This design was run with modified .lib files in place of the original ASAP7 PDK's. Gate delays, capacitances and power were changed (see the excerpt below), so these are not the results of the original ASAP7. The PDK's .lef, .gds and wire RC files are unchanged.

--- src/rtl/layered_drawing_mux.sv ---
// rtl/layered_drawing_mux.sv - N-layer priority pixel mux with frame-synced layer mask and collision flags
// Registered outputs appear one clock after the inputs; mask and collision state change only at frame start.
module layered_drawing_mux #(
  parameter int               NUM_LAYERS  = 8,
  parameter int               RGB_W       = 8,
  parameter logic [RGB_W-1:0] TRANSPARENT = 8'hFF,
  parameter logic [RGB_W-1:0] BG_RGB      = 8'h00,
  localparam int              ID_W        = $clog2(NUM_LAYERS)
) (
  input  logic                        clk,
  input  logic                        resetN,
  input  logic [NUM_LAYERS-1:0]       drawRequest,
  input  logic [NUM_LAYERS*RGB_W-1:0] rgbIn,
  input  logic                        startOfFrame,
  input  logic                        maskLoad,
  input  logic [NUM_LAYERS-1:0]       maskIn,
  output logic                        drawRequestOut,
  output logic [RGB_W-1:0]            RGBOut,
  output logic [ID_W-1:0]             layerIdOut,
  output logic                        collisionOut,
  output logic [NUM_LAYERS-1:0]       frameCollision,
  output logic                        maskPending
);

  logic                  draw_q, coll_q, pend_flag_q;
  logic [RGB_W-1:0]      rgb_q;
  logic [ID_W-1:0]       id_q;
  logic [NUM_LAYERS-1:0] frame_coll_q, sticky_q, active_mask_q, pending_mask_q;

  logic [NUM_LAYERS-1:0] eff;
  logic                  win_found, multi;
  logic [ID_W-1:0]       win_id;
  logic [RGB_W-1:0]      win_rgb;

  // Scan from layer 0 so the first hit is the winner; any later hit means a collision.
  always_comb begin
    eff       = '0;
    win_found = 1'b0;
    multi     = 1'b0;
    win_id    = '0;
    win_rgb   = BG_RGB;
    for (int i = 0; i < NUM_LAYERS; i++) begin
      eff[i] = drawRequest[i] & active_mask_q[i] &
               (rgbIn[i*RGB_W +: RGB_W] != TRANSPARENT);
      if (eff[i]) begin
        if (win_found) begin
          multi = 1'b1;
        end else begin
          win_found = 1'b1;
          win_id    = ID_W'(i);
          win_rgb   = rgbIn[i*RGB_W +: RGB_W];
        end
      end
    end
  end

  always_ff @(posedge clk or negedge resetN) begin
    if (!resetN) begin
      draw_q         <= 1'b0;
      rgb_q          <= BG_RGB;
      id_q           <= '0;
      coll_q         <= 1'b0;
      frame_coll_q   <= '0;
      sticky_q       <= '0;
      active_mask_q  <= '1;
      pending_mask_q <= '1;
      pend_flag_q    <= 1'b0;
    end else begin
      draw_q <= win_found;
      rgb_q  <= win_rgb;
      id_q   <= win_id;
      coll_q <= multi;
      if (startOfFrame) begin
        // The SOF pixel already belongs to the new frame's collision record.
        frame_coll_q <= sticky_q;
        sticky_q     <= multi ? eff : '0;
        if (maskLoad) begin
          active_mask_q  <= maskIn;
          pending_mask_q <= maskIn;
          pend_flag_q    <= 1'b0;
        end else if (pend_flag_q) begin
          active_mask_q <= pending_mask_q;
          pend_flag_q   <= 1'b0;
        end
      end else begin
        if (multi) begin
          sticky_q <= sticky_q | eff;
        end
        if (maskLoad) begin
          pending_mask_q <= maskIn;
          pend_flag_q    <= 1'b1;
        end
      end
    end
  end

  assign drawRequestOut = draw_q;
  assign RGBOut         = rgb_q;
  assign layerIdOut     = id_q;
  assign collisionOut   = coll_q;
  assign frameCollision = frame_coll_q;
  assign maskPending    = pend_flag_q;

endmodule
--- config.mk ---
export PLATFORM = asap7
export DESIGN_NAME = layered_drawing_mux
export DESIGN_NICKNAME = d
export VERILOG_FILES = /design/src/rtl/layered_drawing_mux.sv
export SDC_FILE = /design/constraint.sdc
export NUM_CORES = 1
export LEC_CHECK = 0
export BUFFER_PORTS_ARGS = -buffer_cell BUFx2_ASAP7_75t_R
export CAP_MARGIN = 20
export CELL_PAD_IN_SITES_DETAIL_PLACEMENT = 1
export CELL_PAD_IN_SITES_GLOBAL_PLACEMENT = 1
export CORE_MARGIN = 1
export CORE_UTILIZATION = 44
export CORNER = TC
export CTS_CLUSTER_SIZE = 40
export DETAILED_ROUTE_END_ITERATION = 10
export GPL_ROUTABILITY_DRIVEN = 0
export HOLD_SLACK_MARGIN = 10.0
export PLACE_DENSITY = 0.95
export REMOVE_ABC_BUFFERS = 1
export SLEW_MARGIN = 10
export SYNTH_ARGS = -nofsm -noshare
export SYNTH_HDL_FRONTEND = slang
export SYNTH_SLANG_ARGS = --single-unit
export TC_NLDM_LIB_FILES = /design/modified/asap7sc7p5t_AO_RVT_TT_nldm_211120.lib /design/modified/asap7sc7p5t_INVBUF_RVT_TT_nldm_220122.lib /design/modified/asap7sc7p5t_OA_RVT_TT_nldm_211120.lib /design/modified/asap7sc7p5t_SIMPLE_RVT_TT_nldm_211120.lib /design/modified/asap7sc7p5t_SEQ_RVT_TT_nldm_220123.lib
--- constraint.sdc ---
# times in ps, capacitances in fF
create_clock -name clk -period 580 [get_ports clk]
set_input_delay 87 -clock clk [delete_from_list [all_inputs] [get_ports clk]]
set_output_delay 87 -clock clk [all_outputs]
set_load 2 [all_outputs]
--- asap7_excerpts/config.mk ---
# Some lines of asap7/config.mk
# The design's config.mk overrides what is set with ?=.
export DONT_USE_CELLS          = *x1p*_ASAP7* *xp*_ASAP7*
export DONT_USE_CELLS          += SDF* ICG*
export IO_PLACER_H             ?= M4
export IO_PLACER_V             ?= M5
export MIN_ROUTING_LAYER       ?= M2
export MIN_CLK_ROUTING_LAYER   ?= M4
export MAX_ROUTING_LAYER       ?= M7
--- asap7_excerpts/tech.lef ---
# Some lines of asap7/lef/asap7_tech_1x_201209.lef
LAYER M2
  TYPE ROUTING ;
  DIRECTION HORIZONTAL ;
  WIDTH 0.018 ;
  PITCH 0.045 0.036 ;
END M2
LAYER M3
  TYPE ROUTING ;
  DIRECTION VERTICAL ;
  PITCH 0.036 ;
  WIDTH 0.018 ;
END M3
LAYER M4
  TYPE ROUTING ;
  DIRECTION HORIZONTAL ;
  PITCH 0.048 ;
  WIDTH 0.024 ;
END M4
LAYER M5
  TYPE ROUTING ;
  DIRECTION VERTICAL ;
  PITCH 0.048 ;
  WIDTH 0.024 ;
END M5
LAYER M6
  TYPE ROUTING ;
  DIRECTION HORIZONTAL ;
  PITCH 0.064 ;
  WIDTH 0.032 ;
END M6
LAYER M7
  TYPE ROUTING ;
  DIRECTION VERTICAL ;
  PITCH 0.064 ;
  WIDTH 0.032 ;
  TYPE ROUTING ;
  DIRECTION VERTICAL ;
END M7
# Some lines of asap7/lef/asap7sc7p5t_28_R_1x_220121a.lef
SITE asap7sc7p5t
  CLASS CORE ;
  SIZE 0.054 BY 0.270 ;
END asap7sc7p5t
--- asap7_excerpts/setRC.tcl ---
# Some lines of asap7/setRC.tcl
# Resistance in kohm and capacitance in fF, per um of wire. Final timing uses extracted values instead.
set_layer_rc -layer M2 -resistance 4.62311E-02 -capacitance 1.84542E-01
set_layer_rc -layer M3 -resistance 3.63251E-02 -capacitance 1.53955E-01
set_layer_rc -layer M4 -resistance 2.03083E-02 -capacitance 1.89434E-01
set_layer_rc -layer M5 -resistance 1.93005E-02 -capacitance 1.71593E-01
set_layer_rc -layer M6 -resistance 1.18619E-02 -capacitance 1.76146E-01
set_layer_rc -layer M7 -resistance 1.25311E-02 -capacitance 1.47030E-01
set_wire_rc -signal -resistance 3.23151E-02 -capacitance 1.73323E-01
set_wire_rc -clock -resistance 5.13971E-02 -capacitance 1.44549E-01
--- asap7_excerpts/modified/cells.lib ---
/* modified .lib (not the original values) */
/* An excerpt, not the whole library; the values are the modified ones that the flow read. Cells:
   for some kinds of gate, the type with the most instances after synthesis of the first run. It
   also covers part of the worst setup path after layout of the first run. Some of that path's arcs
   have their delay table, with only the index points near the path's slews and loads. Further
   tables are examples, with their first few index points only. Units and nominal conditions, the
   same in each file, are given once. Other cells, attributes and tables are omitted. */
/* /design/modified/asap7sc7p5t_AO_RVT_TT_nldm_211120.lib (modified) */
library (asap7sc7p5t_AO_RVT_TT_nldm_211120) {
  delay_model : table_lookup;
  capacitive_load_unit (1,ff);
  leakage_power_unit : "1pW";
  time_unit : "1ps";
  voltage_unit : "1V";
  input_threshold_pct_fall : 50;
  input_threshold_pct_rise : 50;
  nom_voltage : 0.7;
  output_threshold_pct_fall : 50;
  output_threshold_pct_rise : 50;
  slew_lower_threshold_pct_fall : 10;
  slew_lower_threshold_pct_rise : 10;
  slew_upper_threshold_pct_fall : 90;
  slew_upper_threshold_pct_rise : 90;
  lu_table_template (delay_template_7x7_x1) {
    variable_1 : input_net_transition;
    variable_2 : total_output_net_capacitance;
  }
  cell (AO21x1_ASAP7_75t_R) {
    area : 0.08748;
    leakage_power () {
      value : 135.893;
    }
    pin (Y) {
      direction : output;
      function : "(A1 * A2) + (B)";
      max_capacitance : 46.08;
    }
    pin (A1) {
      direction : input;
      capacitance : 0.533784;
    }
    pin (A2) {
      direction : input;
      capacitance : 0.547219;
    }
    pin (B) {
      direction : input;
      capacitance : 0.547908;
    }
  }
  cell (AOI211x1_ASAP7_75t_R) {
    area : 0.17496;
    pin (Y) {
      direction : output;
      function : "(!A1 * !B * !C) + (!A2 * !B * !C)";
      max_capacitance : 46.08;
      timing () {
        related_pin : "A2";
        timing_sense : negative_unate;
        timing_type : combinational;
        cell_fall (delay_template_7x7_x1) {
          index_1 ("10, 20, 40");
          index_2 ("1.44, 2.88, 5.76");
          values ( \
            "20.4234, 28.676, 45.0405", \
            "23.4974, 31.8511, 48.0808", \
            "30.0416, 38.4145, 54.8576" \
          );
        }
      }
    }
    pin (A1) {
      direction : input;
      capacitance : 0.788498;
    }
    pin (A2) {
      direction : input;
      capacitance : 0.868856;
    }
    pin (B) {
      direction : input;
      capacitance : 0.845445;
    }
    pin (C) {
      direction : input;
      capacitance : 0.925622;
    }
  }
}
/* /design/modified/asap7sc7p5t_INVBUF_RVT_TT_nldm_220122.lib (modified) */
library (asap7sc7p5t_INVBUF_RVT_TT_nldm_211120) {
  lu_table_template (delay_template_7x7_x1) {
    variable_1 : input_net_transition;
    variable_2 : total_output_net_capacitance;
  }
  cell (BUFx2_ASAP7_75t_R) {
    area : 0.0729;
    leakage_power () {
      value : 133.697;
    }
    pin (Y) {
      direction : output;
      function : "A";
      max_capacitance : 92.16;
      timing () {
        related_pin : "A";
        timing_sense : positive_unate;
        timing_type : combinational;
        cell_rise (delay_template_7x7_x1) {
          index_1 ("5, 10");
          index_2 ("1.44, 2.88");
          values ( \
            "18.6816, 22.3392", \
            "20.6426, 24.2234" \
          );
        }
      }
    }
    pin (A) {
      direction : input;
      capacitance : 0.507565;
    }
  }
  cell (INVx1_ASAP7_75t_R) {
    area : 0.04374;
    leakage_power () {
      value : 68.5528;
    }
    pin (Y) {
      direction : output;
      function : "!A";
      max_capacitance : 46.08;
      timing () {
        related_pin : "A";
        timing_sense : negative_unate;
        timing_type : combinational;
        cell_rise (delay_template_7x7_x1) {
          index_1 ("5, 10, 20");
          index_2 ("0.72, 1.44, 2.88");
          values ( \
            "7.39065, 10.5301, 16.6658", \
            "9.30832, 12.429, 18.5248", \
            "12.4047, 16.3374, 22.6461" \
          );
        }
      }
    }
    pin (A) {
      direction : input;
      capacitance : 0.60133;
    }
  }
}
/* /design/modified/asap7sc7p5t_OA_RVT_TT_nldm_211120.lib (modified) */
library (asap7sc7p5t_OA_RVT_TT_nldm_211120) {
  lu_table_template (delay_template_7x7_x1) {
    variable_1 : input_net_transition;
    variable_2 : total_output_net_capacitance;
  }
  power_lut_template (power_template_7x7_x1) {
    variable_1 : input_transition_time;
    variable_2 : total_output_net_capacitance;
  }
  cell (OA21x2_ASAP7_75t_R) {
    area : 0.10206;
    leakage_power () {
      value : 192.048;
    }
    pin (Y) {
      direction : output;
      function : "(A1 * B) + (A2 * B)";
      max_capacitance : 92.16;
      timing () {
        related_pin : "A1";
        timing_sense : positive_unate;
        timing_type : combinational;
        cell_rise (delay_template_7x7_x1) {
          index_1 ("5, 10, 20");
          index_2 ("1.44, 2.88");
          values ( \
            "22.7177, 26.6897", \
            "24.3557, 28.3251", \
            "27.921, 31.8301" \
          );
        }
      }
      internal_power () {
        related_pin : "B";
        when : "(!A1 * A2)";
        rise_power (power_template_7x7_x1) {
          index_1 ("5, 10");
          index_2 ("1.44, 2.88, 5.76");
          values ( \
            "0.108128, 0.113353, 0.118655", \
            "0.105823, 0.110891, 0.116328" \
          );
        }
      }
    }
    pin (A1) {
      direction : input;
      capacitance : 0.687808;
    }
    pin (A2) {
      direction : input;
      capacitance : 0.725265;
    }
    pin (B) {
      direction : input;
      capacitance : 0.710091;
    }
  }
}
/* /design/modified/asap7sc7p5t_SIMPLE_RVT_TT_nldm_211120.lib (modified) */
library (asap7sc7p5t_SIMPLE_RVT_TT_nldm_211120) {
  lu_table_template (delay_template_7x7_x1) {
    variable_1 : input_net_transition;
    variable_2 : total_output_net_capacitance;
  }
  power_lut_template (power_template_7x7_x1) {
    variable_1 : input_transition_time;
    variable_2 : total_output_net_capacitance;
  }
  cell (AND4x1_ASAP7_75t_R) {
    area : 0.10206;
    leakage_power () {
      value : 93.9704;
    }
    pin (Y) {
      direction : output;
      function : "(A * B * C * D)";
      max_capacitance : 46.08;
      timing () {
        related_pin : "D";
        timing_sense : positive_unate;
        timing_type : combinational;
        cell_rise (delay_template_7x7_x1) {
          index_1 ("10, 20");
          index_2 ("0.72, 1.44, 2.88, 5.76");
          values ( \
            "35.0714, 39.8554, 47.8836, 62.0119", \
            "36.8637, 41.6399, 49.6626, 63.7822" \
          );
        }
      }
      internal_power () {
        related_pin : "D";
        rise_power (power_template_7x7_x1) {
          index_1 ("5, 10, 20");
          index_2 ("0.72, 1.44, 2.88");
          values ( \
            "0.0937229, 0.0970413, 0.101377", \
            "0.0907618, 0.0939876, 0.0982509", \
            "0.086806, 0.0898877, 0.0940188" \
          );
        }
      }
    }
    pin (A) {
      direction : input;
      capacitance : 0.54705;
    }
    pin (B) {
      direction : input;
      capacitance : 0.508319;
    }
    pin (C) {
      direction : input;
      capacitance : 0.50536;
    }
    pin (D) {
      direction : input;
      capacitance : 0.522357;
    }
  }
  cell (AND4x2_ASAP7_75t_R) {
    area : 0.11664;
    pin (Y) {
      direction : output;
      function : "(A * B * C * D)";
      max_capacitance : 92.16;
      timing () {
        related_pin : "C";
        timing_sense : positive_unate;
        timing_type : combinational;
        cell_fall (delay_template_7x7_x1) {
          index_1 ("20, 40");
          index_2 ("2.88, 5.76");
          values ( \
            "30.2624, 36.1973", \
            "37.6924, 43.6485" \
          );
        }
      }
    }
    pin (A) {
      direction : input;
      capacitance : 0.546574;
    }
    pin (B) {
      direction : input;
      capacitance : 0.507063;
    }
    pin (C) {
      direction : input;
      capacitance : 0.504788;
    }
    pin (D) {
      direction : input;
      capacitance : 0.520551;
    }
  }
  cell (MAJx2_ASAP7_75t_R) {
    area : 0.13122;
    leakage_power () {
      value : 292.995;
    }
    pin (Y) {
      direction : output;
      function : "(A * B) + (A * C) + (B * C)";
      max_capacitance : 92.16;
      timing () {
        related_pin : "A";
        timing_sense : positive_unate;
        timing_type : combinational;
        cell_rise (delay_template_7x7_x1) {
          index_1 ("5, 10, 20");
          index_2 ("1.44, 2.88");
          values ( \
            "22.8968, 26.9598", \
            "24.4554, 28.5103", \
            "27.8732, 31.9122" \
          );
        }
      }
    }
    pin (A) {
      direction : input;
      capacitance : 0.78288;
    }
    pin (B) {
      direction : input;
      capacitance : 1.4773;
    }
    pin (C) {
      direction : input;
      capacitance : 1.2563;
    }
  }
  cell (NAND2x1_ASAP7_75t_R) {
    area : 0.08748;
    leakage_power () {
      value : 84.849;
    }
    pin (Y) {
      direction : output;
      function : "(!A) + (!B)";
      max_capacitance : 46.08;
      timing () {
        related_pin : "A";
        timing_sense : negative_unate;
        timing_type : combinational;
        cell_rise (delay_template_7x7_x1) {
          index_1 ("5, 10, 20");
          index_2 ("0.72, 1.44, 2.88");
          values ( \
            "13.594, 17.4771, 25.0509", \
            "15.8412, 19.8517, 27.4002", \
            "20.6334, 24.5684, 32.2104" \
          );
        }
      }
    }
    pin (A) {
      direction : input;
      capacitance : 1.20802;
    }
    pin (B) {
      direction : input;
      capacitance : 1.2082;
    }
  }
  cell (NOR2x1_ASAP7_75t_R) {
    area : 0.08748;
    leakage_power () {
      value : 114.888;
    }
    pin (Y) {
      direction : output;
      function : "(!A * !B)";
      max_capacitance : 46.08;
      timing () {
        related_pin : "A";
        timing_sense : negative_unate;
        timing_type : combinational;
        cell_rise (delay_template_7x7_x1) {
          index_1 ("5, 10");
          index_2 ("0.72, 1.44");
          values ( \
            "11.7751, 15.3347", \
            "13.6828, 17.2705" \
          );
        }
      }
    }
    pin (A) {
      direction : input;
      capacitance : 1.29175;
    }
    pin (B) {
      direction : input;
      capacitance : 1.31216;
    }
  }
  cell (OR3x1_ASAP7_75t_R) {
    area : 0.08748;
    leakage_power () {
      value : 101.75;
    }
    pin (Y) {
      direction : output;
      function : "(A) + (B) + (C)";
      max_capacitance : 46.08;
    }
    pin (A) {
      direction : input;
      capacitance : 0.63883;
    }
    pin (B) {
      direction : input;
      capacitance : 0.597307;
    }
    pin (C) {
      direction : input;
      capacitance : 0.597616;
    }
  }
  cell (OR4x1_ASAP7_75t_R) {
    area : 0.10206;
    pin (Y) {
      direction : output;
      function : "(A) + (B) + (C) + (D)";
      max_capacitance : 46.08;
      timing () {
        related_pin : "C";
        timing_sense : positive_unate;
        timing_type : combinational;
        cell_fall (delay_template_7x7_x1) {
          index_1 ("80, 160, 320");
          index_2 ("5.76, 11.52, 23.04");
          values ( \
            "91.9493, 117.543, 166.213", \
            "104.447, 130.436, 179.636", \
            "125.239, 151.745, 201.056" \
          );
        }
      }
    }
    pin (A) {
      direction : input;
      capacitance : 0.643869;
    }
    pin (B) {
      direction : input;
      capacitance : 0.596003;
    }
    pin (C) {
      direction : input;
      capacitance : 0.591599;
    }
    pin (D) {
      direction : input;
      capacitance : 0.612611;
    }
  }
  cell (OR5x1_ASAP7_75t_R) {
    area : 0.11664;
    pin (Y) {
      direction : output;
      function : "(A) + (B) + (C) + (D) + (E)";
      max_capacitance : 46.08;
      timing () {
        related_pin : "E";
        timing_sense : positive_unate;
        timing_type : combinational;
        cell_fall (delay_template_7x7_x1) {
          index_1 ("20, 40");
          index_2 ("0.72, 1.44");
          values ( \
            "62.4551, 68.2938", \
            "66.6226, 72.4789" \
          );
        }
      }
    }
    pin (A) {
      direction : input;
      capacitance : 0.557994;
    }
    pin (B) {
      direction : input;
      capacitance : 0.50724;
    }
    pin (C) {
      direction : input;
      capacitance : 0.505446;
    }
    pin (D) {
      direction : input;
      capacitance : 0.506127;
    }
    pin (E) {
      direction : input;
      capacitance : 0.54642;
    }
  }
  cell (TIEHIx1_ASAP7_75t_R) {
    area : 0.04374;
    leakage_power () {
      value : 0.832991;
    }
    pin (H) {
      direction : output;
      function : "1";
    }
  }
}
/* /design/modified/asap7sc7p5t_SEQ_RVT_TT_nldm_220123.lib (modified) */
library (asap7sc7p5t_SEQ_RVT_TT_nldm_220123) {
  lu_table_template (delay_template_7x7) {
    variable_1 : input_net_transition;
    variable_2 : total_output_net_capacitance;
  }
  power_lut_template (passive_power_template_7x1) {
    variable_1 : input_transition_time;
  }
  cell (DFFASRHQNx1_ASAP7_75t_R) {
    area : 0.37908;
    leakage_power () {
      value : 375.122;
    }
    pin (QN) {
      direction : output;
      function : "IQN";
      max_capacitance : 46.08;
      timing () {
        related_pin : "CLK";
        timing_sense : non_unate;
        timing_type : rising_edge;
        cell_rise (delay_template_7x7) {
          index_1 ("5, 10, 20");
          index_2 ("0.72, 1.44");
          values ( \
            "56.9275, 62.6846", \
            "58.8419, 64.5971", \
            "62.5664, 68.3408" \
          );
        }
      }
    }
    pin (CLK) {
      direction : input;
      capacitance : 0.425867;
      internal_power () {
        when : "(!D * !RESETN * !SETN * !QN)";
        rise_power (passive_power_template_7x1) {
          index_1 ("5, 10");
          values ( \
            "0.18424, 0.182235" \
          );
        }
      }
    }
    pin (D) {
      direction : input;
      capacitance : 0.516745;
    }
    pin (RESETN) {
      direction : input;
      capacitance : 0.680607;
    }
    pin (SETN) {
      direction : input;
      capacitance : 0.993094;
    }
    ff (IQN,IQNN) {
      clear : "!SETN";
      clocked_on : "CLK";
      next_state : "!D";
      preset : "!RESETN";
    }
  }
}
The following results are with the modified .lib, not the original.
; After elaboration in Yosys (flattened, before gate mapping)
; Index checks and enable logic that the tools add are counted.
[op_classes]
n_eq_ne = 8
n_mux = 58
bitwise = 17
reduce_logical = 4
[ops]
columns = operator, count
row1 = 8-bit two-way mux, 20
row2 = "8-bit inequality test, second input constant", 8
row3 = 3-bit two-way mux, 12
row4 = 1-bit two-way mux, 26
row5 = 1-bit AND, 16
row6 = 8-bit OR, 1
row7 = 2-bit nonzero test, 3
row8 = 2-bit AND reduction, 1
[totals]
regBits = 46
inputBits = 84
output_inout_bits = 22
wordCells = 96

; Depth between registers and ports, before layout
; Gate-level depths: netlist of the first run.
[depth]
depth_word = 19
ltp_mapped = 8
mapped_depth_nobuf = 6

; Least setup slack after synthesis of the first run
; Ideal clock, no wire load.
[synth_timing]
path_type = input to register
start = in rgbIn[11]
end = reg rgb_q[2], in the netlist RGBOut[2]
setup_ps = 8.7
t_arrival_ps = 427.1
required_time_ps = 571.3
setup_slack_ps = 144.2
cell_stages = 7
n_path_buf = 1
path_cell_list = AND4x1 -> AOI211x1 -> OR4x1 -> OR4x2 -> OR2x2 -> AO32x1 -> BUFx3
[synth_via]
elab_chain_cells = 15
word_cells_on_any_way = 21
classes_between = 1 x eq/ne / 19 x mux / 1 x bitwise
[synth_lines]
columns = item, line
row1 = start: declaration, 13  ; input logic [NUM_LAYERS*RGB_W-1:0] rgbIn,
row2 = 8-bit inequality test (*), 44  ; (rgbIn[i*RGB_W +: RGB_W] != TRANSPARENT);
row3 = 1-bit AND (*), 43  ; eff[i] = drawRequest[i] & active_mask_q[i] &
row4 = 8-bit two-way mux / 1-bit two-way mux (equally long branches), 45  ; if (eff[i]) begin
row5 = 8-bit two-way mux, 46  ; if (win_found) begin
row6 = 8-bit two-way mux, 45
row7 = 8-bit two-way mux, 46
row8 = 8-bit two-way mux, 45
row9 = 8-bit two-way mux, 46
row10 = 8-bit two-way mux, 45
row11 = 8-bit two-way mux, 46
row12 = 8-bit two-way mux, 45
row13 = 8-bit two-way mux, 46
row14 = 8-bit two-way mux, 45
row15 = 8-bit two-way mux, 46
row16 = 8-bit two-way mux (*), 45
row17 = net win_rgb[2], 33  ; logic [RGB_W-1:0] win_rgb;
row18 = end signal: assignment, 70  ; rgb_q <= win_rgb;
row19 = end: declaration, 26  ; logic [RGB_W-1:0] rgb_q;
; The timed path passes the listed nets; every way through them passes the cells marked *.
; A chain may end at the register's enable or synchronous reset.

; Worst setup path after layout of the first run
[layout_timing]
start = in rgbIn[31]
end = reg sticky_q[0]
[layout_via]
elab_chain_cells = 13
word_cells_on_any_way = 18
classes_between = 1 x eq/ne / 15 x mux / 1 x bitwise / 1 x reduce/logical
[layout_lines]
columns = item, line
row1 = 8-bit inequality test (*), 44
row2 = 1-bit AND (*), 43
row3 = 1-bit two-way mux, 45
row4 = 1-bit two-way mux, 46
row5 = 1-bit two-way mux, 45
row6 = 1-bit two-way mux, 46
row7 = 1-bit two-way mux, 45
row8 = 1-bit two-way mux, 46
row9 = 1-bit two-way mux, 45
row10 = 1-bit two-way mux, 46
row11 = 1-bit two-way mux (*), 45
row12 = 8-bit two-way mux, 76  ; sticky_q <= multi ? eff : '0;
row13 = 8-bit two-way mux, 73  ; if (startOfFrame) begin
row14 = end signal: assignment, 76
row15 = end signal: assignment, 87  ; sticky_q <= sticky_q | eff;
row16 = end: declaration, 28  ; logic [NUM_LAYERS-1:0] frame_coll_q, sticky_q, active_mask_q, pending_mask_q;
; Every way passes the cells marked *; elsewhere a longest branch is shown, timed or not.

; Use of the excerpt's cells after synthesis of the first run
[synth_cells_by_type]
columns = lib_cell, count, total_area_um2
row1 = DFFASRHQNx1, 46, 17.438
row2 = INVx1, 43, 1.881
row3 = OA21x2, 26, 2.654
row4 = AND4x1, 21, 2.143
row5 = NAND2x1, 19, 1.662
row6 = OR3x1, 18, 1.575
row7 = BUFx2, 15, 1.094
row8 = AO21x1, 13, 1.137
row9 = NOR2x1, 9, 0.787
row10 = AOI211x1, 8, 1.400
row11 = OR4x1, 4, 0.408
row12 = OR5x1, 2, 0.233
row13 = MAJx2, 1, 0.131
row14 = AND4x2, 1, 0.117
row15 = TIEHIx1, 1, 0.044
row16 = types not in the excerpt (16), 73, 9.127
row17 = total, 300, 41.830

; Slew, load and delay along the final worst setup path of the first run
; Loads are pin plus wire capacitance. Wire resistance can move a delay away from a plain table lookup.
[layout_launch]
path_type = input to register
port_arrival_ps = 87.0
[layout_arcs]
columns = lib_cell, arc, edge_in_out, input_wire_delay_ps, input_transition_ps, fanout, load_fF, cell_delay_ps
row1 = BUFx2, A -> Y, rise -> rise, 0.0, 0.1, 2, 1.41, 16.7
row2 = AND4x1, D -> Y, rise -> rise, 0.1, 11.5, 2, 2.16, 44.0
row3 = AOI211x1, A2 -> Y, rise -> fall, 0.3, 31.5, 8, 5.68, 51.3
row4 = OR4x1, C -> Y, fall -> fall, 0.4, 83.1, 7, 7.58, 99.9
row5 = BUFx3, A -> Y, fall -> fall, 1.3, 81.8, 9, 6.58, 48.3
row6 = OR5x1, E -> Y, fall -> fall, 1.1, 24.6, 1, 0.57, 62.2
row7 = AND4x2, C -> Y, fall -> fall, 0.0, 20.7, 8, 4.74, 34.0
row8 = AO32x1, A2 -> Y, fall -> fall, 0.8, 25.0, 1, 0.77, 33.0
[layout_capture]
t_arrival_ps = 480.4
required_time_ps = 637.2
setup_slack_ps = 156.8

The following results are with the modified .lib, not the original.
==> report_table.html, run 1 <==
<table>
<tr><th>Metric</th><th>Value</th></tr>
<tr><th colspan="2">Run status</th></tr>
<tr><td>Outcome</td><td>completed</td></tr>
<tr><th colspan="2">Routing</th></tr>
<tr><td>Vias</td><td>~3.6k</td></tr>
<tr><td>Routed length on M2</td><td>between 300 and 400 um</td></tr>
<tr><td>Average wire per cell in the routed design</td><td>approximately 2.2 um</td></tr>
<tr><td>Residual DRC count</td><td>0</td></tr>
<tr><td>Remaining antenna violation count</td><td>0</td></tr>
<tr><td>DR WL M3</td><td>~550 um</td></tr>
<tr><td>1st-pass router iterations</td><td>4</td></tr>
<tr><td>Total M4 wirelength after detailed routing</td><td>124 um</td></tr>
<tr><td>Number of DRC markers in iteration 0</td><td>between 100 and 150</td></tr>
<tr><td>Via-to-Cell Ratio</td><td>7.035</td></tr>
<tr><td>Final WL</td><td>1123 um</td></tr>
<tr><th colspan="2">Timing</th></tr>
<tr><td>Aggregate negative setup slack</td><td>0 ps</td></tr>
<tr><td>Pins over their slew limit</td><td>0</td></tr>
<tr><td>Clock Skew</td><td>between 6 and 7 ps</td></tr>
<tr><td>Worst setup margin</td><td>approximately 160 ps</td></tr>
<tr><td>Worst slew slack as a fraction of its limit</td><td>a little over a fifth</td></tr>
<tr><td>Unrepaired setup endpoints after global routing</td><td>no</td></tr>
<tr><td>Pin slew with the least headroom to its limit</td><td>roughly 250 ps</td></tr>
<tr><td>Final period util</td><td>between 70% and 80%</td></tr>
<tr><td>Minimum clock period after layout</td><td>about 420 ps</td></tr>
<tr><td>Maximum clock rate</td><td>around 2.4 GHz</td></tr>
<tr><td>Final setup violation count</td><td>0</td></tr>
<tr><td>Final Hold Viols</td><td>0</td></tr>
<tr><th colspan="2">Worst setup path</th></tr>
<tr><td>Critical path class</td><td>input pin to flop</td></tr>
<tr><td>Cell Chain, Critical Path</td><td>BUFx2, AND4x1, AOI211x1, OR4x1, BUFx3, OR5x1, AND4x2, AO32x1</td></tr>
<tr><td>Number of buffer and inverter stages on the critical path</td><td>2</td></tr>
<tr><td>Crit path arrival time</td><td>approximately 480 ps</td></tr>
<tr><td>Maximum fanout along the worst path</td><td>9</td></tr>
<tr><td>Instance count on the critical path</td><td>8</td></tr>
<tr><td>Type of destination of the critical path</td><td>flop</td></tr>
<tr><td>Worst R2R Path Depth</td><td>6</td></tr>
<tr><td>CP Launch Type</td><td>input pin</td></tr>
<tr><td>Worst Path Required</td><td>about 640 ps</td></tr>
<tr><td>Gate family responsible for the most delay along the worst path</td><td>simple AND/OR/NAND/NOR gates</td></tr>
<tr><td>Largest stage delay, worst path</td><td>100 ps</td></tr>
<tr><td>Slowest-stage cell, CP</td><td>OR4x1_ASAP7_75t_R</td></tr>
<tr><th colspan="2">Floorplanning</th></tr>
<tr><td>Std cell rows</td><td>35</td></tr>
<tr><td>Die extent in y</td><td>11.75 um</td></tr>
<tr><td>Total Die Area</td><td>~140 sq um</td></tr>
<tr><td>Count of boundary I/O pins</td><td>between 100 and 150</td></tr>
<tr><td>Die extent in x</td><td>11.75 um</td></tr>
<tr><td>Starting Density</td><td>between 40 and 50%</td></tr>
<tr><td>Core region area</td><td>about 92 sq um</td></tr>
<tr><th colspan="2">Logic synthesis</th></tr>
<tr><td>Main synth FF type</td><td>DFFASRHQNx1_ASAP7_75t_R</td></tr>
<tr><td>Number of warning messages in the yosys log</td><td>1</td></tr>
<tr><td>Post-synthesis sequential area ratio</td><td>between 40% and 50%</td></tr>
<tr><td>Register bit count reported by yosys</td><td>46</td></tr>
<tr><td>Post-Syn Area</td><td>between 40 and 50 sq um</td></tr>
<tr><td>Gate Count Post-Synth</td><td>300</td></tr>
<tr><td>Syn avg cell area</td><td>between 0.1 and 0.15 sq um</td></tr>
<tr><td>Post-synth cell types</td><td>31</td></tr>
<tr><td>Share of async-settable or async-resettable flops after synthesis</td><td>100.0%</td></tr>
<tr><th colspan="2">Place</th></tr>
<tr><td>HPWL after DPL</td><td>941.3 um</td></tr>
<tr><td>Setup Slack @ Placement</td><td>~94 ps</td></tr>
<tr><td>Number of buffers added on ports</td><td>around 110</td></tr>
<tr><th colspan="2">Power</th></tr>
<tr><td>Logic pwr share</td><td>~44%</td></tr>
<tr><td>Int Power</td><td>about 0.12 mW</td></tr>
<tr><td>Power Density</td><td>roughly 4000 nW/um^2</td></tr>
<tr><td>Net switching power figure</td><td>roughly 0.093 mW</td></tr>
<tr><td>Fraction of power consumed by sequential logic</td><td>between 30% and 40%</td></tr>
<tr><td>Relative contribution of the clock network to total power</td><td>between 10% and 20%</td></tr>
<tr><td>Leak pwr</td><td>37.95 nW</td></tr>
<tr><td>Switching share of total power</td><td>a little over two fifths</td></tr>
<tr><td>Largest vdd supply drop</td><td>roughly 1200 uV</td></tr>
<tr><th colspan="2">CTS</th></tr>
<tr><td>Number of buffers added to fix hold violations after cts</td><td>0</td></tr>
<tr><td>Cell chosen for the clock root</td><td>BUFx2_ASAP7_75t_R</td></tr>
<tr><td>Number of cells upsized or downsized after cts</td><td>0</td></tr>
<tr><td>Number of levels the H-tree was split into</td><td>2</td></tr>
<tr><td>TritonCTS clock tree</td><td>done</td></tr>
<tr><td>Max clock buf depth</td><td>2</td></tr>
<tr><td>CTS sink cnt</td><td>46</td></tr>
<tr><td>Worst-skew pair later-pin latency</td><td>around 60 ps</td></tr>
<tr><td>Total setup buffers inserted after CTS</td><td>0</td></tr>
<tr><td>Clock buffers created by TritonCTS</td><td>5</td></tr>
<tr><td>CTS clk-pin slew, worst paths</td><td>roughly 45 ps</td></tr>
<tr><th colspan="2">Layout</th></tr>
<tr><td>Area added between synthesis and finish</td><td>26.70%</td></tr>
<tr><td>Final antenna diode count</td><td>0</td></tr>
<tr><td>Layout cell share with drive strength beyond 1</td><td>42.66%</td></tr>
<tr><td>Final #Nets</td><td>between 500 and 600</td></tr>
<tr><th colspan="2">Global route</th></tr>
<tr><td>First-pass GRT wire length</td><td>between 1500 and 2000 um</td></tr>
<tr><td>Total congestion overflow</td><td>0</td></tr>
<tr><td>Largest net degree at the start of global routing</td><td>47</td></tr>
<tr><td>GRT Overall Usage</td><td>9.862%</td></tr>
<tr><td>Via count of the first global-routing pass</td><td>~3.6k</td></tr>
<tr><th colspan="2">Flow run</th></tr>
<tr><td>Number of violations of the max-capacitance limit</td><td>0</td></tr>
<tr><th colspan="2">Min path</th></tr>
<tr><td>Cell depth of the worst min-delay path</td><td>2</td></tr>
<tr><td>Hold WC Path Type</td><td>input pin to flop</td></tr>
</table>
[metal layers]
| layer | track usage, % | vias to the layer above | share of wire [%] |
|---|---|---|---|
| M1 | - | 1327 | - |
| M2 | 20.24 | 1920 | 32 |
| M3 | 20.79 | 290 | 49 |
| M4 | 3.040 | 72 | 11 |
| M5 | 4.175 | 0 | 7.7 |
| M6 | 0 | 0 | 0 |
| M7 | 0 | - | 0 |
[cells in the mapped netlist, drive strengths merged (2+ instances only)]
cell | number | area, sq um
AND3 | 5 | 0.4374
BUF | 18 | 1.356
OAI22 | 3 | 0.4374
AO32 | 9 | 1.050
OR4 | 5 | 0.5249
AO222 | 9 | 1.575
OA21 | 26 | 2.654
OR2 | 11 | 0.9623
AND2 | 13 | 1.137
AO21 | 13 | 1.137
AO22 | 2 | 0.2624
OR5 | 2 | 0.2333
DFFASRHQN | 46 | 17.44
OR3 | 18 | 1.575
AND4 | 22 | 2.260
AOI211 | 8 | 1.400
AO221 | 4 | 0.5832
INV | 43 | 1.881
AO211 | 6 | 1.400
NAND2 | 19 | 1.662
NOR2 | 9 | 0.7873
OA211 | 3 | 0.3499
[cell type report]
type                       count  area [sq um]
fill                         712         38.86
timing repair buffer         108         7.917
tie                           46         2.012
clock inverter                 2        0.1604
clock buffer                   6        0.4374
sequential                    46         17.44
multi-input combinational    192         21.11
tap                           70         2.041
inverter                      43         1.881
[sequential cells by signal, indices dropped and copies added (netlist names)]
signal	count
active_mask_q	8
sticky_q	8
RGBOut	8
drawRequestOut	1
frameCollision	8
collisionOut	1
layerIdOut	3
pending_mask_q	8
maskPending	1
[placed cells by master (no fill, tap or decap), types with 2 or more instances in the layout]
cell                     netlist  layout
INVx1_ASAP7_75t_R             43      43
NAND2x1_ASAP7_75t_R           19      19
BUFx3_ASAP7_75t_R              3       3
OA211x2_ASAP7_75t_R            3       3
AND2x2_ASAP7_75t_R            13      13
AO32x1_ASAP7_75t_R             9       9
AO222x2_ASAP7_75t_R            9       9
OA21x2_ASAP7_75t_R            26      26
AOI211x1_ASAP7_75t_R           8       8
OAI22x1_ASAP7_75t_R            3       3
OR4x1_ASAP7_75t_R              4       4
BUFx2_ASAP7_75t_R             15     111
OR3x1_ASAP7_75t_R             18      18
AO22x1_ASAP7_75t_R             2       2
AND4x1_ASAP7_75t_R            21      21
OR2x2_ASAP7_75t_R             11      11
NOR2x1_ASAP7_75t_R             9       9
AO211x2_ASAP7_75t_R            6       6
OR5x1_ASAP7_75t_R              2       2
TIEHIx1_ASAP7_75t_R            1      46
AO21x1_ASAP7_75t_R            13      13
AND3x1_ASAP7_75t_R             5       5
DFFASRHQNx1_ASAP7_75t_R       46      46
AO221x1_ASAP7_75t_R            4       4
[logic make-up after synthesis]
logic type      after synthesis  synth area share, %
fa+ha+maj                     1               0.3137
compound gates               86                26.98
buf+inv                      61                7.738
flops                        46                41.69
other cells                   1               0.1046
simple gates                105                23.18
[power groups by stage]
stage          sequential, mW  clock, mW  combinational [mW]
2_1_floorplan          0.0808          0              0.0600
3_3_place_gp           0.0822          0              0.0904
3_5_place_dp           0.0827          0              0.0920
4_1_cts                0.0807     0.0403              0.0923
5_1_grt                0.0816     0.0429              0.0973
6_report               0.0805     0.0394              0.0925
[metrics by stage]
stage                     area, sq um  std cells  power, mW  utilization, %  hold WS (ps)
final                           53.00        513     0.2125           57.70         38.92
after global routing            53.00        513     0.2217           57.70         33.97
after CTS                       53.00        513     0.2133           57.70         38.06
after detailed placement        52.40        505     0.1747           57.05         69.01
after global placement          52.40        505     0.1726           57.05         68.86
after floorplan                 42.44        327     0.1408               -         57.40
[worst register-to-register path, stage delays in order, from the launching register on]
cell and delay, ps:
DFFASRHQNx1_ASAP7_75t_R 89, AOI211x1_ASAP7_75t_R 40, OR4x1_ASAP7_75t_R 100, BUFx3_ASAP7_75t_R 50
OR5x1_ASAP7_75t_R 63, AND4x2_ASAP7_75t_R 34, AO32x1_ASAP7_75t_R 34
[worst paths after layout]
| kind | startpoint | endpoint | slack (ps) |
|---|---|---|---|
| setup / recovery | rgbIn[31] | sticky_q[0] | 157 |
| hold / removal | maskIn[1] | pending_mask_q[1] | 39 |
| setup reg to reg | active_mask_q[3] | sticky_q[0] | 167 |
| hold reg to reg | sticky_q[7] | sticky_q[7] | 67 |
| max in group asynchronous | resetN | pending_mask_q[7] | 413 |
| min in group asynchronous | resetN | maskPending | 62 |
No activity file was read; power rests on OpenSTA's default activity.
==> run 2, diff against run 1 <==
--- a/config.mk
+++ b/config.mk
@@ -10,13 +10,13 @@
 export CELL_PAD_IN_SITES_DETAIL_PLACEMENT = 1
 export CELL_PAD_IN_SITES_GLOBAL_PLACEMENT = 1
 export CORE_MARGIN = 1
-export CORE_UTILIZATION = 44
+export CORE_UTILIZATION = 37
 export CORNER = TC
 export CTS_CLUSTER_SIZE = 40
 export DETAILED_ROUTE_END_ITERATION = 10
 export GPL_ROUTABILITY_DRIVEN = 0
 export HOLD_SLACK_MARGIN = 10.0
-export PLACE_DENSITY = 0.95
+export PLACE_DENSITY = 0.86
 export REMOVE_ABC_BUFFERS = 1
 export SLEW_MARGIN = 10
 export SYNTH_ARGS = -nofsm -noshare
==> constraint.sdc (replaced) <==
# times in ps, capacitances in fF
create_clock -name clk -period 380 [get_ports clk]
set_input_delay 57 -clock clk [delete_from_list [all_inputs] [get_ports clk]]
set_output_delay 57 -clock clk [all_outputs]
set_load 2 [all_outputs]
The following results are with the modified .lib, not the original.
==> run 2 against run 1 <==
Compared with the run above:
- flip-flop and latch count is the same
- count of clock-buffer cells in the layout is the same
- sequential share of layout area shrank 1.3 points
- clock power grew 55%
- core utilization shrank 8.2 points
- setup slack lost 120 ps
- global-route usage shrank 1.0 points
- routed wire length grew 4.6%
- first-iteration DRC count shrank 18%
- sequential power grew 52%
- clock skew grew 0.68 ps
- non-clock buffer count grew 24
==> report_table.html, run 2 (same netlist as run 1, synthesis figures left out) <==
<table>
<tr><th>Metric</th><th>Value</th></tr>
<tr><th colspan="2">CTS</th></tr>
<tr><td>Number of levels the H-tree was split into</td><td>2</td></tr>
<tr><td>CTS sink cnt</td><td>46</td></tr>
<tr><td>Total setup buffers inserted after CTS</td><td>0</td></tr>
<tr><td>Worst-skew pair later-pin latency</td><td>62 ps</td></tr>
<tr><td>Cell chosen for the clock root</td><td>BUFx2_ASAP7_75t_R</td></tr>
<tr><td>TritonCTS clock tree</td><td>done</td></tr>
<tr><td>CTS clk-pin slew, worst paths</td><td>between 40 and 50 ps</td></tr>
<tr><td>Max clock buf depth</td><td>2</td></tr>
<tr><td>Clock buffers created by TritonCTS</td><td>5</td></tr>
<tr><th colspan="2">Timing</th></tr>
<tr><td>Worst slew slack as a fraction of its limit</td><td>49.64%</td></tr>
<tr><td>Pins over their slew limit</td><td>0</td></tr>
<tr><td>Aggregate negative setup slack</td><td>0 ps</td></tr>
<tr><td>Pin slew with the least headroom to its limit</td><td>between 150 and 200 ps</td></tr>
<tr><td>Final period util</td><td>90.53%</td></tr>
<tr><td>Unrepaired setup endpoints after global routing</td><td>no</td></tr>
<tr><td>Final setup violation count</td><td>0</td></tr>
<tr><td>Final Hold Viols</td><td>0</td></tr>
<tr><td>Maximum clock rate</td><td>2.907 GHz</td></tr>
<tr><td>Clock Skew</td><td>6.955 ps</td></tr>
<tr><td>Minimum clock period after layout</td><td>344.0 ps</td></tr>
<tr><td>Final worst hold slack</td><td>12.88 ps</td></tr>
<tr><th colspan="2">Routing</th></tr>
<tr><td>Total M4 wirelength after detailed routing</td><td>approximately 120 um</td></tr>
<tr><td>Vias</td><td>approximately 3.7k</td></tr>
<tr><td>Final WL</td><td>1175 um</td></tr>
<tr><td>1st-pass router iterations</td><td>3</td></tr>
<tr><td>Routed length on M2</td><td>430 um</td></tr>
<tr><td>Number of DRC markers in iteration 0</td><td>84</td></tr>
<tr><td>Residual DRC count</td><td>0</td></tr>
<tr><td>Remaining antenna violation count</td><td>0</td></tr>
<tr><td>Average wire per cell in the routed design</td><td>about 2.2 um</td></tr>
<tr><td>DR WL M3</td><td>575 um</td></tr>
<tr><td>Via-to-Cell Ratio</td><td>between 6 and 7</td></tr>
<tr><th colspan="2">Min path</th></tr>
<tr><td>Hold WC Path Type</td><td>input pin to async pin</td></tr>
<tr><th colspan="2">Worst setup path</th></tr>
<tr><td>Instance count on the critical path</td><td>6</td></tr>
<tr><td>Reg-to-reg slack, setup</td><td>36 ps</td></tr>
<tr><td>Worst R2R Path Depth</td><td>6</td></tr>
<tr><td>Type of destination of the critical path</td><td>flop</td></tr>
<tr><td>Worst Path Required</td><td>~440 ps</td></tr>
<tr><td>Crit path arrival time</td><td>roughly 400 ps</td></tr>
<tr><td>Number of buffer and inverter stages on the critical path</td><td>1</td></tr>
<tr><td>Largest stage delay, worst path</td><td>around 90 ps</td></tr>
<tr><td>Endpoint of the most critical register-to-register path</td><td>RGBOut[6]</td></tr>
<tr><td>CP Launch Type</td><td>flop</td></tr>
<tr><td>R2R Path Start</td><td>active_mask_q[3]</td></tr>
<tr><td>Critical path class</td><td>flop to flop</td></tr>
<tr><td>Cell Chain, Critical Path</td><td>AOI211x1, OR4x1, BUFx3, OR3x1, AO32x1, OA211x2</td></tr>
<tr><td>Maximum fanout along the worst path</td><td>11</td></tr>
<tr><td>Gate family responsible for the most delay along the worst path</td><td>simple AND/OR/NAND/NOR gates</td></tr>
<tr><td>Slowest-stage cell, CP</td><td>DFFASRHQNx1_ASAP7_75t_R</td></tr>
<tr><td>Endpoint of the worst setup timing path</td><td>RGBOut[6]</td></tr>
<tr><td>Startpoint of the most critical setup path</td><td>active_mask_q[3]</td></tr>
<tr><th colspan="2">Global route</th></tr>
<tr><td>Total congestion overflow</td><td>0</td></tr>
<tr><td>GRT Overall Usage</td><td>a little under 9%</td></tr>
<tr><td>Largest net degree at the start of global routing</td><td>28</td></tr>
<tr><td>First-pass GRT wire length</td><td>between 1500 and 2000 um</td></tr>
<tr><td>Via count of the first global-routing pass</td><td>~3.7k</td></tr>
<tr><th colspan="2">Power</th></tr>
<tr><td>Logic pwr share</td><td>45.2%</td></tr>
<tr><td>Relative contribution of the clock network to total power</td><td>18.3%</td></tr>
<tr><td>Leak pwr</td><td>just over 40 nW</td></tr>
<tr><td>Fraction of power consumed by sequential logic</td><td>between 30 and 40%</td></tr>
<tr><td>Largest vdd supply drop</td><td>around 2300 uV</td></tr>
<tr><td>Switching share of total power</td><td>between 40% and 50%</td></tr>
<tr><td>Power Density</td><td>6045 nW/um^2</td></tr>
<tr><td>Int Power</td><td>~0.19 mW</td></tr>
<tr><td>Net switching power figure</td><td>about 0.14 mW</td></tr>
<tr><td>Post-route total power</td><td>about 0.33 mW</td></tr>
<tr><th colspan="2">Layout</th></tr>
<tr><td>Most common cell after layout, fill and taps aside</td><td>BUFx2_ASAP7_75t_R</td></tr>
<tr><td>Layout cell share with drive strength beyond 1</td><td>~46%</td></tr>
<tr><td>Final antenna diode count</td><td>0</td></tr>
<tr><td>Area added between synthesis and finish</td><td>32.00%</td></tr>
<tr><td>Count of filler cells inserted in the layout</td><td>784</td></tr>
<tr><td>Most frequent cells in the layout</td><td>119 x BUFx2_ASAP7_75t_R, 46 x DFFASRHQNx1_ASAP7_75t_R, 46 x TIEHIx1_ASAP7_75t_R, 43 x INVx1_ASAP7_75t_R, 26 x OA21x2_ASAP7_75t_R</td></tr>
<tr><td>Design area</td><td>around 55 sq um</td></tr>
<tr><td>Final #Nets</td><td>550</td></tr>
<tr><td>Core Util, Final</td><td>between 40 and 50%</td></tr>
<tr><th colspan="2">Floorplanning</th></tr>
<tr><td>Total Die Area</td><td>around 160 sq um</td></tr>
<tr><td>Die extent in y</td><td>approximately 13 um</td></tr>
<tr><td>Die extent in x</td><td>12.63 um</td></tr>
<tr><td>Std cell rows</td><td>39</td></tr>
<tr><td>Count of boundary I/O pins</td><td>between 100 and 150</td></tr>
<tr><td>Core region area</td><td>111.5 sq um</td></tr>
<tr><td>Starting Density</td><td>between 30 and 40%</td></tr>
<tr><th colspan="2">Place</th></tr>
<tr><td>Number of buffers added on ports</td><td>between 100 and 150</td></tr>
<tr><td>HPWL after DPL</td><td>between 900 and 1000 um</td></tr>
<tr><td>Instance area at placement</td><td>between 50 and 60 sq um</td></tr>
<tr><th colspan="2">Flow run</th></tr>
<tr><td>Number of violations of the max-capacitance limit</td><td>0</td></tr>
<tr><th colspan="2">Run status</th></tr>
<tr><td>Outcome</td><td>completed</td></tr>
</table>
## run 2: cell count changes in the layout (fill, tap and decap cells not counted), sizes merged
cell  previous run  this run
BUF            114       138
## run 2: area by class of cell
class	count	area, sq um	share of cell area, %
timing repair buffer	132	9.900	17.93
inverter	43	1.881	3.406
sequential	46	17.44	31.58
clock buffer	6	0.4374	0.7922
tap	78	2.274	4.119
clock inverter	2	0.1604	0.2905
multi-input combinational	192	21.11	38.24
tie	46	2.012	3.644
## run 2: power by group through the flow
stage                     clock network, mW  logic, mW  registers [mW]
final                                0.0610      0.151           0.122
after global routing                 0.0661      0.159           0.124
after CTS                            0.0618      0.150           0.122
after detailed placement                  0      0.149           0.125
after global placement                    0      0.147           0.125
after floorplan                           0     0.0915           0.123
## run 2: how the worst min path moves through the flow
stage,startpoint,end,cells after the start
2_1_floorplan,resetN,active_mask_q[0],0
4_1_cts,maskIn[0],pending_mask_q[0],2
5_1_grt,rgbIn[57],RGBOut[1],2
3_3_place_gp,sticky_q[7],sticky_q[7],1
3_5_place_dp,sticky_q[7],sticky_q[7],1
6_report,resetN,RGBOut[6],1
## run 2: per-stage QoR
step           setup WS (ps)  cells
2_1_floorplan         -72.50    327
3_3_place_gp          -3.277    529
3_5_place_dp          -6.209    529
4_1_cts                37.20    544
5_1_grt                29.56    545
6_report               35.99    545
## run 2: routing by layer
metal | global-route usage [%] | vias up | part of all wire (%)
M1 | - | 1375 | -
M6 | 0 | 0 | 0
M7 | 0 | - | 0
M5 | 2.523 | 0 | 4.2
M2 | 20.12 | 1988 | 37
M3 | 17.87 | 269 | 49
M4 | 2.689 | 56 | 10
## run 2: timing repair
item | in CTS | in global routing
gates resized for setup | 0 | 0
endpoints found under the hold margin | 7 | 1
hold buffers | 7 | 1
==> run 3, diff against run 2 <==
--- a/config.mk
+++ b/config.mk
@@ -5,6 +5,7 @@
 export SDC_FILE = /design/constraint.sdc
 export NUM_CORES = 1
 export LEC_CHECK = 0
+export ABC_AREA = 1
 export BUFFER_PORTS_ARGS = -buffer_cell BUFx2_ASAP7_75t_R
 export CAP_MARGIN = 20
 export CELL_PAD_IN_SITES_DETAIL_PLACEMENT = 1
The following results are with the modified .lib, not the original.
==> run 3 against run 2 <==
Compared with the run above:
- cell area rose by 6.6%
- cell count rose by 13%
- worst hold slack got worse by 0.28 ps
- sequential share of layout area fell by 2.0 points
- routed wire length fell by 3.2%
- setup slack got worse by 16 ps
- sequential power fell by 5%
- largest cell class unchanged
- critical path type unchanged
- clock skew fell by 3.3 ps
==> report_table.html, run 3 <==
<table>
<tr><th>Metric</th><th>Value</th></tr>
<tr><th colspan="2">Worst setup path</th></tr>
<tr><td>CP Launch Type</td><td>flop</td></tr>
<tr><td>Maximum fanout along the worst path</td><td>13</td></tr>
<tr><td>Type of destination of the critical path</td><td>flop</td></tr>
<tr><td>Worst Path Required</td><td>between 400 and 500 ps</td></tr>
<tr><td>Critical path class</td><td>flop to flop</td></tr>
<tr><td>Crit path arrival time</td><td>402 ps</td></tr>
<tr><th colspan="2">Min path</th></tr>
<tr><td>Hold WC Path Type</td><td>input pin to flop</td></tr>
<tr><th colspan="2">Floorplanning</th></tr>
<tr><td>Starting Density</td><td>38.12%</td></tr>
<tr><td>Count of boundary I/O pins</td><td>~110</td></tr>
<tr><td>Core region area</td><td>119.6 sq um</td></tr>
<tr><td>Total Die Area</td><td>171.6 sq um</td></tr>
<tr><td>Die extent in y</td><td>~13 um</td></tr>
<tr><td>Std cell rows</td><td>40</td></tr>
<tr><td>Die extent in x</td><td>around 13 um</td></tr>
<tr><th colspan="2">Run status</th></tr>
<tr><td>Outcome</td><td>completed</td></tr>
<tr><th colspan="2">Global route</th></tr>
<tr><td>GRT Overall Usage</td><td>under 10%</td></tr>
<tr><td>Via count of the first global-routing pass</td><td>between 3k and 4k</td></tr>
<tr><td>First-pass GRT wire length</td><td>~1800 um</td></tr>
<tr><td>Total congestion overflow</td><td>0</td></tr>
<tr><td>Largest net degree at the start of global routing</td><td>30</td></tr>
<tr><th colspan="2">Flow run</th></tr>
<tr><td>Number of violations of the max-capacitance limit</td><td>0</td></tr>
<tr><th colspan="2">CTS</th></tr>
<tr><td>Worst-skew pair later-pin latency</td><td>62 ps</td></tr>
<tr><td>CTS sink cnt</td><td>46</td></tr>
<tr><td>TritonCTS clock tree</td><td>done</td></tr>
<tr><td>CTS clk-pin slew, worst paths</td><td>between 20 and 30 ps</td></tr>
<tr><td>Clock buffers created by TritonCTS</td><td>5</td></tr>
<tr><td>Cell chosen for the clock root</td><td>BUFx4_ASAP7_75t_R</td></tr>
<tr><td>Max clock buf depth</td><td>2</td></tr>
<tr><td>Number of levels the H-tree was split into</td><td>2</td></tr>
<tr><th colspan="2">Power</th></tr>
<tr><td>Leak pwr</td><td>45.90 nW</td></tr>
<tr><td>Power Density</td><td>~6100 nW/um^2</td></tr>
<tr><td>Largest vdd supply drop</td><td>~2600 uV</td></tr>
<tr><th colspan="2">Logic synthesis</th></tr>
<tr><td>Commonest cells in the synthesized netlist</td><td>75 x INVx1_ASAP7_75t_R, 46 x DFFASRHQNx1_ASAP7_75t_R, 43 x NAND2x1_ASAP7_75t_R</td></tr>
<tr><td>Largest cells by area after synthesis</td><td>DFFASRHQNx1_ASAP7_75t_R 38%, AOI21x1_ASAP7_75t_R 9.2%, NAND2x1_ASAP7_75t_R 8.3%</td></tr>
<tr><td>Number of warning messages in the yosys log</td><td>1</td></tr>
<tr><td>Post-Syn Area</td><td>roughly 46 sq um</td></tr>
<tr><td>Cell with the most instances after synthesis</td><td>INVx1_ASAP7_75t_R</td></tr>
<tr><td>Gate Count Post-Synth</td><td>between 300 and 400</td></tr>
<tr><td>Syn avg cell area</td><td>roughly 0.12 sq um</td></tr>
<tr><td>Main synth FF type</td><td>DFFASRHQNx1_ASAP7_75t_R</td></tr>
<tr><td>Register bit count reported by yosys</td><td>46</td></tr>
<tr><td>Area fraction of the dominant cell type after synthesis</td><td>approximately two fifths</td></tr>
<tr><td>Largest area contributor in the netlist</td><td>DFFASRHQNx1_ASAP7_75t_R</td></tr>
<tr><td>Post-synthesis sequential area ratio</td><td>38.26%</td></tr>
<tr><td>Post-synth cell types</td><td>28</td></tr>
<tr><td>Share of async-settable or async-resettable flops after synthesis</td><td>100.0%</td></tr>
<tr><th colspan="2">Place</th></tr>
<tr><td>Setup Slack @ Placement</td><td>-2.237 ps</td></tr>
<tr><td>Inst Count DP</td><td>600</td></tr>
<tr><td>HPWL after DPL</td><td>approximately 1000 um</td></tr>
<tr><td>Number of buffers added on ports</td><td>roughly 110</td></tr>
<tr><th colspan="2">Layout</th></tr>
<tr><td>Count of non-filler cells in the finished layout</td><td>615</td></tr>
<tr><td>Area added between synthesis and finish</td><td>29.17%</td></tr>
<tr><td>Most frequent cells in the layout</td><td>112 x BUFx2_ASAP7_75t_R, 75 x INVx1_ASAP7_75t_R, 46 x DFFASRHQNx1_ASAP7_75t_R, 46 x TIEHIx1_ASAP7_75t_R, 43 x NAND2x1_ASAP7_75t_R</td></tr>
<tr><td>Layout cell share with drive strength beyond 1</td><td>about 30%</td></tr>
<tr><td>Count of filler cells inserted in the layout</td><td>a little over 900</td></tr>
<tr><td>Final antenna diode count</td><td>0</td></tr>
<tr><td>Final #Nets</td><td>slightly above 600</td></tr>
<tr><td>Most common cell after layout, fill and taps aside</td><td>BUFx2_ASAP7_75t_R</td></tr>
<tr><th colspan="2">Routing</th></tr>
<tr><td>Number of DRC markers in iteration 0</td><td>57</td></tr>
<tr><td>Vias</td><td>between 3k and 4k</td></tr>
<tr><td>Via-to-Cell Ratio</td><td>5.927</td></tr>
<tr><td>1st-pass router iterations</td><td>3</td></tr>
<tr><td>Average wire per cell in the routed design</td><td>1.849 um</td></tr>
<tr><td>DR WL M3</td><td>roughly 570 um</td></tr>
<tr><td>Final WL</td><td>about 1100 um</td></tr>
<tr><td>Total M4 wirelength after detailed routing</td><td>114 um</td></tr>
<tr><td>Routed length on M2</td><td>about 400 um</td></tr>
<tr><td>Remaining antenna violation count</td><td>0</td></tr>
<tr><td>Residual DRC count</td><td>0</td></tr>
<tr><th colspan="2">Timing</th></tr>
<tr><td>Clock Skew</td><td>around 3.6 ps</td></tr>
<tr><td>Pin slew with the least headroom to its limit</td><td>~170 ps</td></tr>
<tr><td>Unrepaired setup endpoints after global routing</td><td>no</td></tr>
<tr><td>Pins over their slew limit</td><td>0</td></tr>
<tr><td>Worst setup margin</td><td>between 20 and 25 ps</td></tr>
<tr><td>Minimum clock period after layout</td><td>approximately 360 ps</td></tr>
<tr><td>Aggregate negative setup slack</td><td>0 ps</td></tr>
<tr><td>Final Hold Viols</td><td>0</td></tr>
<tr><td>Final period util</td><td>around 95%</td></tr>
<tr><td>Worst slew slack as a fraction of its limit</td><td>48.20%</td></tr>
<tr><td>Final setup violation count</td><td>0</td></tr>
<tr><td>Maximum clock rate</td><td>~2.8 GHz</td></tr>
</table>
## run 3: repair_timing
action	in CTS	in global routing
hold endpoints to repair	2	5
gates resized for setup	0	2
setup endpoints to repair	0	6
hold buffers	2	5
setup buffers	0	0
## run 3: per-layer routing
| layer | up-vias | track usage [%] | part of all wire [%] |
|---|---|---|---|
| M6 | 0 | 0 | 0 |
| M5 | 0 | 2.960 | 5.4 |
| M7 | - | 0 | 0 |
| M1 | 1451 | - | - |
| M3 | 216 | 17.62 | 50 |
| M4 | 71 | 3.222 | 10 |
| M2 | 1907 | 17.67 | 35 |
## run 3: path summary, 6_finish.rpt
kind	start	end	slack, ps	cells after the start
min in group asynchronous	resetN	frameCollision[6]	23	2
max reg2reg	active_mask_q[1]	RGBOut[7]	20	8
max	active_mask_q[1]	RGBOut[7]	20	8
max in group asynchronous	resetN	sticky_q[2]	256	3
min	maskIn[1]	pending_mask_q[1]	13	2
min reg2reg	sticky_q[6]	sticky_q[6]	67	1
## run 3: layout make-up
cell class / instances / area [sq um] / share of cell area, %
Multi-Input combinational cell: 228 / 23.18 / 39.38
Sequential cell: 46 / 17.44 / 29.62
Timing Repair Buffer: 128 / 9.564 / 16.25
Inverter: 79 / 3.601 / 6.117
Tap cell: 80 / 2.333 / 3.962
Tie cell: 46 / 2.012 / 3.418
Clock buffer: 5 / 0.5103 / 0.8668
Clock inverter: 3 / 0.2333 / 0.3962
## run 3: cells by family after synthesis
family | after synthesis | synth area share [%]
buf+inv | 94 | 10.84
compound gates | 109 | 26.71
flops | 46 | 38.26
other cells | 1 | 0.09597
simple gates | 119 | 24.09
## run 3: power breakdown
group | total, mW | internal, mW | switching, mW
Combinational | 0.174 | 0.0621 | 0.111
Sequential | 0.116 | 0.103 | 0.0133
Clock | 0.0686 | 0.0232 | 0.0454
## run 3: per-stage QoR
step	util, %	hold WS (ps)	total power, mW	area [sq um]
floorplan	-	27.40	0.2282	46.20
global placement	48.17	68.34	0.2896	57.59
detailed placement	48.17	69.60	0.2920	57.59
CTS	48.91	10.08	0.3603	58.48
global route	49.24	10.04	0.3771	58.87
finish	49.24	12.60	0.3582	58.87
## run 3: critical path: stages, from the launching register on
cell	delay (ps)
DFFASRHQNx1_ASAP7_75t_R	74
INVx1_ASAP7_75t_R	18
NAND2x1_ASAP7_75t_R	21
AOI21x1_ASAP7_75t_R	21
AOI21x1_ASAP7_75t_R	23
BUFx3_ASAP7_75t_R	38
AND3x1_ASAP7_75t_R	72
AOI211x1_ASAP7_75t_R	44
NAND2x1_ASAP7_75t_R	29
